--- config.mk ---
export PLATFORM = asap7
export DESIGN_NAME = muldiv_ctrl_flat
export DESIGN_NICKNAME = d
export VERILOG_FILES = /design/src/rtl/muldiv_ctrl_if.sv /design/src/rtl/muldiv_ctrl.sv /design/src/flat_wrapper.sv
export SDC_FILE = /design/constraint.sdc
export NUM_CORES = 1
export LEC_CHECK = 0
export BUFFER_PORTS_ARGS = -buffer_cell BUFx3_ASAP7_75t_R
export CORE_ASPECT_RATIO = 2
export CORE_MARGIN = 1
export CORE_UTILIZATION = 29
export CORNER = TC
export DETAILED_ROUTE_END_ITERATION = 10
export HOLD_SLACK_MARGIN = 15.0
export SYNTH_ARGS = -nofsm -noshare
export SYNTH_HDL_FRONTEND = slang
export SYNTH_SLANG_ARGS = --single-unit
--- constraint.sdc ---
# times in ps, capacitances in fF
create_clock -name clk -period 625 [get_ports clk]
set_clock_uncertainty 10 [all_clocks]
set_input_delay 93.75 -clock clk [delete_from_list [all_inputs] [get_ports clk]]
set_output_delay 93.75 -clock clk [all_outputs]
set_load 5 [all_outputs]
--- src/rtl/muldiv_ctrl_if.sv ---
// Pipeline-side operation bus of the mul/div sequencer: op request, flush and MF read-back.
interface muldiv_ctrl_if;
    logic        op_valid;
    logic [2:0]  op_code;
    logic [31:0] op_a;
    logic [31:0] op_b;
    logic        op_ready;
    logic        flush;
    logic        rd_valid;
    logic [31:0] rd_data;

    modport master (
        output op_valid, op_code, op_a, op_b, flush,
        input  op_ready, rd_valid, rd_data
    );

    modport slave (
        input  op_valid, op_code, op_a, op_b, flush,
        output op_ready, rd_valid, rd_data
    );
endinterface

--- src/rtl/muldiv_ctrl.sv ---
// Sequences MULT/DIV/MT/MF between EX and the multi-cycle units; owns HI/LO, handles flush,
// divide-by-zero suppression and a missing-finish watchdog.
module muldiv_ctrl #(
    parameter int unsigned TIMEOUT = 64
) (
    input  logic         clk,
    input  logic         reset,
    muldiv_ctrl_if.slave op,
    output logic [31:0]  hi,
    output logic [31:0]  lo,
    output logic         err,
    output logic         mul_start,
    output logic         mul_ena,
    output logic         mul_signed,
    output logic [31:0]  mul_a,
    output logic [31:0]  mul_b,
    input  logic         mul_finish,
    input  logic [63:0]  mul_z,
    output logic         div_start,
    output logic         div_signed,
    output logic [31:0]  div_a,
    output logic [31:0]  div_b,
    input  logic         div_finish,
    input  logic [31:0]  div_q,
    input  logic [31:0]  div_r
);
    localparam int unsigned CW = (TIMEOUT > 2) ? $clog2(TIMEOUT) : 1;

    typedef enum logic [1:0] {IDLE, MUL_RUN, DIV_RUN, DRAIN} state_t;

    state_t        state, state_next;
    logic          first;
    logic          unit_div;
    logic [CW-1:0] wd_cnt;
    logic          accept, ld_mul, ld_div, wr_hi, wr_lo, rd_req;
    logic          commit_mul, commit_div, set_err;
    logic          unit_finish, wd_hit;

    assign unit_finish = unit_div ? div_finish : mul_finish;
    assign wd_hit      = (wd_cnt == CW'(TIMEOUT - 1));

    always_comb begin
        state_next  = state;
        accept      = (state == IDLE) && op.op_valid && !op.flush;
        ld_mul      = 1'b0;
        ld_div      = 1'b0;
        wr_hi       = 1'b0;
        wr_lo       = 1'b0;
        rd_req      = 1'b0;
        commit_mul  = 1'b0;
        commit_div  = 1'b0;
        set_err     = 1'b0;
        op.op_ready = (state == IDLE);
        mul_start   = (state == MUL_RUN) && first;
        div_start   = (state == DIV_RUN) && first;
        // DRAIN keeps the multiplier enabled so it can still produce its (discarded) finish
        mul_ena     = (state == MUL_RUN) || ((state == DRAIN) && !unit_div);
        case (state)
            IDLE: begin
                if (accept) begin
                    case (op.op_code[2:1])
                        2'b00: begin
                            ld_mul     = 1'b1;
                            state_next = MUL_RUN;
                        end
                        2'b01: begin
                            if (op.op_b != '0) begin
                                ld_div     = 1'b1;
                                state_next = DIV_RUN;
                            end
                        end
                        2'b10: begin
                            wr_hi = !op.op_code[0];
                            wr_lo = op.op_code[0];
                        end
                        default: rd_req = 1'b1;
                    endcase
                end
            end
            MUL_RUN, DIV_RUN: begin
                // flush beats a coincident finish: that finish is consumed and dropped
                if (op.flush) begin
                    state_next = unit_finish ? IDLE : DRAIN;
                end else if (unit_finish) begin
                    commit_mul = (state == MUL_RUN);
                    commit_div = (state == DIV_RUN);
                    state_next = IDLE;
                end else if (wd_hit) begin
                    set_err    = 1'b1;
                    state_next = IDLE;
                end
            end
            DRAIN: begin
                if (unit_finish) begin
                    state_next = IDLE;
                end else if (wd_hit) begin
                    set_err    = 1'b1;
                    state_next = IDLE;
                end
            end
            default: state_next = IDLE;
        endcase
    end

    always_ff @(posedge clk or negedge reset) begin
        if (!reset) state <= IDLE;
        else        state <= state_next;
    end

    always_ff @(posedge clk or negedge reset) begin
        if (!reset) begin
            first       <= 1'b0;
            unit_div    <= 1'b0;
            wd_cnt      <= '0;
            hi          <= '0;
            lo          <= '0;
            err         <= 1'b0;
            op.rd_valid <= 1'b0;
            op.rd_data  <= '0;
            mul_a       <= '0;
            mul_b       <= '0;
            mul_signed  <= 1'b0;
            div_a       <= '0;
            div_b       <= '0;
            div_signed  <= 1'b0;
        end else begin
            first       <= (state == IDLE) && (state_next != IDLE);
            op.rd_valid <= rd_req;
            if (state_next != state) wd_cnt <= '0;
            else if (state != IDLE)  wd_cnt <= wd_cnt + CW'(1);
            if (rd_req) op.rd_data <= op.op_code[0] ? lo : hi;
            if (ld_mul) begin
                mul_a      <= op.op_a;
                mul_b      <= op.op_b;
                mul_signed <= ~op.op_code[0];
                unit_div   <= 1'b0;
            end
            if (ld_div) begin
                div_a      <= op.op_a;
                div_b      <= op.op_b;
                div_signed <= ~op.op_code[0];
                unit_div   <= 1'b1;
            end
            if (wr_hi) hi <= op.op_a;
            if (wr_lo) lo <= op.op_a;
            if (commit_mul) {hi, lo} <= mul_z;
            if (commit_div) begin
                hi <= div_r;
                lo <= div_q;
            end
            if (set_err) err <= 1'b1;
        end
    end
endmodule
--- src/flat_wrapper.sv ---
// flat-port wrapper written by rule: the top's interface ports become plain ports
module muldiv_ctrl_flat 
#(
    parameter int unsigned TIMEOUT = 64
)
  (clk, reset, hi, lo, err, mul_start, mul_ena, mul_signed, mul_a, mul_b, mul_finish, mul_z, div_start, div_signed, div_a, div_b, div_finish, div_q, div_r, op_op_valid, op_op_code, op_op_a, op_op_b, op_flush, op_op_ready, op_rd_valid, op_rd_data);
  muldiv_ctrl_if op_i ();
  input  logic clk;
  input  logic reset;
  output logic [31:0] hi;
  output logic [31:0] lo;
  output logic err;
  output logic mul_start;
  output logic mul_ena;
  output logic mul_signed;
  output logic [31:0] mul_a;
  output logic [31:0] mul_b;
  input  logic mul_finish;
  input  logic [63:0] mul_z;
  output logic div_start;
  output logic div_signed;
  output logic [31:0] div_a;
  output logic [31:0] div_b;
  input  logic div_finish;
  input  logic [31:0] div_q;
  input  logic [31:0] div_r;
  input wire logic [$bits(op_i.op_valid)-1:0] op_op_valid;
  input wire logic [$bits(op_i.op_code)-1:0] op_op_code;
  input wire logic [$bits(op_i.op_a)-1:0] op_op_a;
  input wire logic [$bits(op_i.op_b)-1:0] op_op_b;
  input wire logic [$bits(op_i.flush)-1:0] op_flush;
  output wire logic [$bits(op_i.op_ready)-1:0] op_op_ready;
  output wire logic [$bits(op_i.rd_valid)-1:0] op_rd_valid;
  output wire logic [$bits(op_i.rd_data)-1:0] op_rd_data;
  assign op_i.op_valid = op_op_valid;
  assign op_i.op_code = op_op_code;
  assign op_i.op_a = op_op_a;
  assign op_i.op_b = op_op_b;
  assign op_i.flush = op_flush;
  assign op_op_ready = op_i.op_ready;
  assign op_rd_valid = op_i.rd_valid;
  assign op_rd_data = op_i.rd_data;
  muldiv_ctrl #(.TIMEOUT(TIMEOUT)) u_core (.clk(clk), .reset(reset), .op(op_i), .hi(hi), .lo(lo), .err(err), .mul_start(mul_start), .mul_ena(mul_ena), .mul_signed(mul_signed), .mul_a(mul_a), .mul_b(mul_b), .mul_finish(mul_finish), .mul_z(mul_z), .div_start(div_start), .div_signed(div_signed), .div_a(div_a), .div_b(div_b), .div_finish(div_finish), .div_q(div_q), .div_r(div_r));
endmodule
; Word-level counts from Yosys, hierarchy flattened
; Index checks and enable logic that the tools add are counted.
[classes]
n_mux = 46
reduce_logical = 21
order_cmp = 0
multipliers = 0
shifts = 0
addsub = 1
div_mod_pow = 0
bitwise_logic = 1
n_eq_ne = 7
[ops]
columns = op, n
row1 = 32-bit two-way mux, 7
row2 = 32-bit nonzero test, 1
row3 = 1-bit two-way mux, 28
row4 = 2-bit two-way mux, 6
row5 = 6-bit two-way mux, 2
row6 = 2-bit nonzero test, 4
row7 = 6-bit by 1-bit adder with 6-bit output (second input constant), 1
row8 = 2-bit == test (second input constant), 3
row9 = 6-bit == test (second input constant), 1
row10 = 1-bit logical AND, 6
row11 = 2-bit case mux with 3 select lines, 1
row12 = 3-bit nonzero test, 2
row13 = 2-bit by 1-bit == test with 1-bit output (second input constant), 2
row14 = 2-bit zero test, 2
row15 = 2-bit case mux with 2 select lines, 1
row16 = 1-bit zero test, 3
row17 = 3-bit OR reduction, 1
row18 = 2-bit inequality test, 1
row19 = 1-bit case mux with 2 select lines, 1
row20 = 2-bit OR reduction, 1
row21 = 1-bit logical OR, 1
row22 = 1-bit NOT, 1
[totals]
latchBits = 0
wordCells = 91
inputBits = 201
ram_bits = 0
mem_count = 0
ff_bits = 238
output_inout_bits = 232
rom_bits = 0

; Longest topological paths before layout
[logic_depth]
depth_word = 8
mapped_depth = 10
mapped_depth_nobuf = 7

; Least setup slack after synthesis
; OpenSTA, ideal clock, no wires.
[synth_timing]
path_type = input-to-reg
startpoint = in div_finish
endpoint = reg u_core.hi[23]
required_ps = 586.7
path_buffers = 1
path_stages = 7
setup_time_ps = 28.3
arrival_time_ps = 305.8
slack_ps = 280.9
cell_sequence = INVx1 -> OA21x2 -> OR4x1 -> OA211x2 -> BUFx6f -> AO21x1 -> OAI22x1
[synth_via]
elab_chain_cells = 6
word_cells_on_any_way = 10
classes_between = mux (9) / reduce/logical (1)
[synth_rtl]
columns = item, line_no
row1 = start: declaration, flat_wrapper.sv:24  ; input logic div_finish;
row2 = 1-bit two-way mux *, muldiv_ctrl.sv:39  ; assign unit_finish = unit_div ? div_finish : mul_finish;
row3 = 1-bit two-way mux, muldiv_ctrl.sv:84  ; end else if (unit_finish) begin
row4 = 1-bit two-way mux, muldiv_ctrl.sv:82  ; if (op.flush) begin
row5 = 1-bit two-way mux, muldiv_ctrl.sv:58  ; case (state)
row6 = 32-bit two-way mux, muldiv_ctrl.sv:146  ; if (commit_mul) {hi, lo} <= mul_z;
row7 = 32-bit two-way mux, muldiv_ctrl.sv:147  ; if (commit_div) begin
row8 = end signal: assignment, muldiv_ctrl.sv:144  ; if (wr_hi) hi <= op.op_a;
row9 = end signal: assignment, muldiv_ctrl.sv:146
row10 = end signal: assignment, muldiv_ctrl.sv:148  ; hi <= div_r;
row11 = end: declaration, muldiv_ctrl.sv:9  ; output logic [31:0] hi,
; Mark *: on every way between the ends. The rest lies on a longest branch, timed or not.
; A chain may end at the register's enable or synchronous reset.

; Worst setup path after layout
[layout_timing]
startpoint = reg u_core.state[1]
endpoint = reg u_core.hi[13]
[layout_via]
elab_chain_cells = 6
word_cells_on_any_way = 17
classes_between = eq/ne (2) / mux (10) / reduce/logical (5)
[layout_rtl]
columns = item, line_no
row1 = start: declaration, muldiv_ctrl.sv:31  ; state_t state, state_next;
row2 = start signal: assignment, muldiv_ctrl.sv:107  ; else state <= state_next;
row3 = 2-bit by 1-bit == test with 1-bit output / 2-bit zero test (equally long branches), "muldiv_ctrl.sv:58, muldiv_ctrl.sv:85, muldiv_ctrl.sv:44"
row4 = 1-bit two-way mux / 1-bit logical AND (equally long branches), "muldiv_ctrl.sv:84, muldiv_ctrl.sv:44"
row5 = 1-bit two-way mux / 1-bit logical AND (equally long branches), "muldiv_ctrl.sv:82, muldiv_ctrl.sv:44"
row6 = "1-bit two-way mux, on equally long branches", "muldiv_ctrl.sv:58, muldiv_ctrl.sv:60"
row7 = 32-bit two-way mux / 1-bit two-way mux (equally long branches), "muldiv_ctrl.sv:146, muldiv_ctrl.sv:58"
row8 = 32-bit two-way mux / 3-bit nonzero test (equally long branches), --
; Several ways; a longest one is shown, not always the timed one.

==> results by group <==
Routing
  • Starting DRT DRC Count: 349
  • Via count: 14.55k
  • Final routed wire length divided by cell count: 2.503 um
  • Final WL: 5632 um
  • Post-DRT Antenna Nets: 0
  • Drt first pass iters: 4
  • # DRC: 0
  • Vias per cell: 6.465

Worst setup path
  • Reg2Reg Depth: 5
  • WP data required: 672 ps
  • CP max-delay cell: OA211x2
  • Crit path largest cell delay: 109 ps
  • Crit-path leading delay family: compound AO/OA/AOI/OAI gates
  • Worst r2r src: u_core.state[1]$_DFF_PN0_
  • Startpoint class of the critical path: register
  • Critical path data arrival time: 483 ps
  • Buf/Inv on CP: 1
  • Crit Path Class: reg -> reg
  • CP endpoint kind: register
  • Reg-to-reg setup timing slack: 188 ps
  • RR Endpoint: u_core.hi[13]$_DFFE_PN0P_
  • CP Max Fanout: 32
  • CP Cell Sequence: INVx1 > OR4x1 > OA211x2 > AO21x1 > OAI22x1

Global route
  • Pin count of the biggest net entering global routing: 98
  • Vias in the first global route: 13.65k
  • Grt ovf: 0
  • Global-route wire length before repair: 8214 um
  • Overall global routing resource usage: 9.006%

Clocking
  • Post_cts resized: 0
  • Total CTS buffers: 14
  • CTS sink count: 238
  • Setup bufs post-CTS: 0
  • Clock transition at path regs: 20 ps
  • TritonCTS clock tree: built
  • Root Driver: BUFx8
  • H-Tree Depth: 1
  • Longest Clk Path Bufs: 3
  • Worst skew pair latency: 86 ps

Layout
  • Ant diodes: 0
  • Area growth syn-to-layout: 32.40%
  • Share of cells above drive strength 1: 38.74%
  • Area occupied by multi-input gates: 72.01 um2
  • Register Area: 90.22 um2
  • Final nets: 2183
  • Fill cell count: 3024

Synthesis
  • Top FF cell, synth: DFFASRHQNx1
  • Count of unique library cells instantiated by Yosys: 33
  • Top-area cell type share of the netlist area: 49.64%
  • Yosys reg bits: 238
  • Post-Synthesis Cells: 1319
  • Top post-synthesis cells by area: DFFASRHQNx1 50%, AO21x1 9.5%, AND2x2 7.8%
  • Sequential-to-total area share from yosys stat: 49.64%
  • Syn Area/Cell: 0.1378 um2
  • Syn Std Cell Area: 181.8 um2
  • Top-count cell post-synth: INVx1
  • Post-synth top cells: 270 x INVx1, 238 x DFFASRHQNx1, 197 x AO21x1
  • Post-synth ARST share: 100.0%
  • Synth area leader: DFFASRHQNx1
  • Synth Warn #: 1

Placed design
  • Placement Setup Slack: 174.5 ps
  • GPL Wtd Cong: 0.6057
  • DP HPWL: 4228 um
  • Buffers on Ports: 432

Pwr
  • Clock power frac: 12.7%
  • Sequential Power Share: 33.2%
  • Cell internal pwr: 1.555 mW
  • Combinational share of power: 54.1%
  • Leak: 174.8 nW
  • Maximum vdd drop: 2.545 mV
  • Sw frac: 41.87%
  • P_sw: 1.120 mW
  • PD cells: 11120 nW/um2

Timing
  • Count of final setup violators: 0
  • Worst Tran Pin Value: 253.6 ps
  • Setup TNS: 0 ps
  • Period minus WS final: 436.6 ps
  • Achievable frequency: 2291 MHz
  • Period utilisation layout: 69.85%
  • Final setup margin: 188.4 ps
  • Max-slew violations: 0
  • Max-slew headroom: 20.75%
  • Final hold vios: 0
  • RSZ-0062 raised after global routing: false

Floorplan
  • Die height: 37.40 um
  • IO Count: 433
  • Initial Utilization: 29.33%
  • Die area: 736.9 um2
  • Num rows: 130
  • Die width: 19.70 um
  • Core area: 619.8 um2

Min path
  • Hold path startpoint: op_op_a[1]
  • Hold Crit Depth: 2
  • Worst hold path class: in -> reg
  • Hold EP: u_core.div_a[1]$_DFFE_PN0P_

Run status
  • Status: completed

Flow run
  • Max-Cap Viols: 0
## state kept, by name, indices dropped and copies added, names as in the netlist
register,flops
u_core.first,1
u_core.err,1
u_core.hi,32
u_core.div_signed,1
u_core.unit_div,1
u_core.op.rd_data,32
u_core.mul_signed,1
u_core.div_b,32
u_core.mul_b,32
u_core.wd_cnt,6
u_core.state,2
u_core.div_a,32
u_core.mul_a,32
u_core.op.rd_valid,1
u_core.lo,32
## metrics by stage
stage,utilization (%),area [um2],power (mW),std cells,hold WS [ps]
detailed placement,37.45,232.1,2.347,2185,47.12
global route,38.83,240.7,2.766,2250,15.01
finish,38.83,240.7,2.675,2250,20.05
CTS,38.68,239.7,2.693,2237,15.37
global placement,37.45,232.1,2.340,2185,46.36
floorplan,-,192.1,1.874,1556,43.67
## power groups by stage
stage	sequential [mW]	combinational (mW)	clock [mW]
after floorplan	0.872	1.00	0
after global placement	0.896	1.44	0
after detailed placement	0.898	1.45	0
after CTS	0.888	1.46	0.347
after global routing	0.899	1.51	0.360
final	0.887	1.45	0.341
## worst register-to-register path: stages (launching register included)
cell         delay, ps
DFFASRHQNx1         91
INVx1               41
OR4x1               76
OA211x2            112
AO21x1              62
OAI22x1             16
## routing by layer
metal	vias to the layer above	track usage (%)	wire (um)
M1	5271	-	-
M2	8013	19.86	2040
M3	1045	18.26	2697
M4	215	3.033	628
M5	2	2.950	266
M6	0	0	0
M7	-	0	0
## how the worst max path moves through the flow
stage                         startpoint                        end  cells past startpoint  slack [ps]
5_1_grt        u_core.state[1]$_DFF_PN0_  u_core.hi[13]$_DFFE_PN0P_                      5         174
6_report       u_core.state[1]$_DFF_PN0_  u_core.hi[13]$_DFFE_PN0P_                      5         188
3_3_place_gp                  div_finish  u_core.hi[15]$_DFFE_PN0P_                      7         182
3_5_place_dp                  div_finish  u_core.hi[17]$_DFFE_PN0P_                      7         174
2_1_floorplan                 div_finish  u_core.hi[23]$_DFFE_PN0P_                      7         281
4_1_cts        u_core.state[0]$_DFF_PN0_   u_core.lo[9]$_DFFE_PN0P_                      6         188
## layout by cell type (no fill, tap or decap), types with 3 or more instances in the layout
cell type and n:
OR2x2 5, OA21x2 72, BUFx8 5, TIEHIx1 238, OR4x1 12, OA211x2 5, AO21x1 197, AND3x1 9
BUFx16f 12, OR3x1 43, AND2x2 162, AOI211x1 32, BUFx2 42, BUFx6f 7, INVx4 3, BUFx3 443
AND4x1 4, OAI22x1 33, DFFASRHQNx1 238, INVx1 270, AO22x1 32, BUFx10 3, NAND2x1 37, NOR2x1 69
OAI21x1 3
## cell families (layout without fill, tap and decap cells)
kind of cell	after synthesis	in the layout	share of synthesized area (%)
other cells	1	238	0.02406
compound gates	377	377	22.39
simple gates	347	347	16.96
flops	238	238	49.64
buf+inv	353	787	10.72
xor+xnor	3	3	0.2647
## area by class of cell
type / instances / share of cell area, %
inverter: 271 / 4.944
tap: 260 / 3.150
timing repair buffer: 492 / 17.85
clock buffer: 20 / 2.163
multi-input combinational: 727 / 29.92
sequential: 238 / 37.49
tie: 238 / 4.326
clock inverter: 4 / 0.1515
## what timing repair did
item,4_1_cts,5_1_grt
setup endpoints to repair,0,0
hold buffers,28,13
hold endpoints to repair,40,16
No activity file was read; power rests on OpenSTA's default activity.
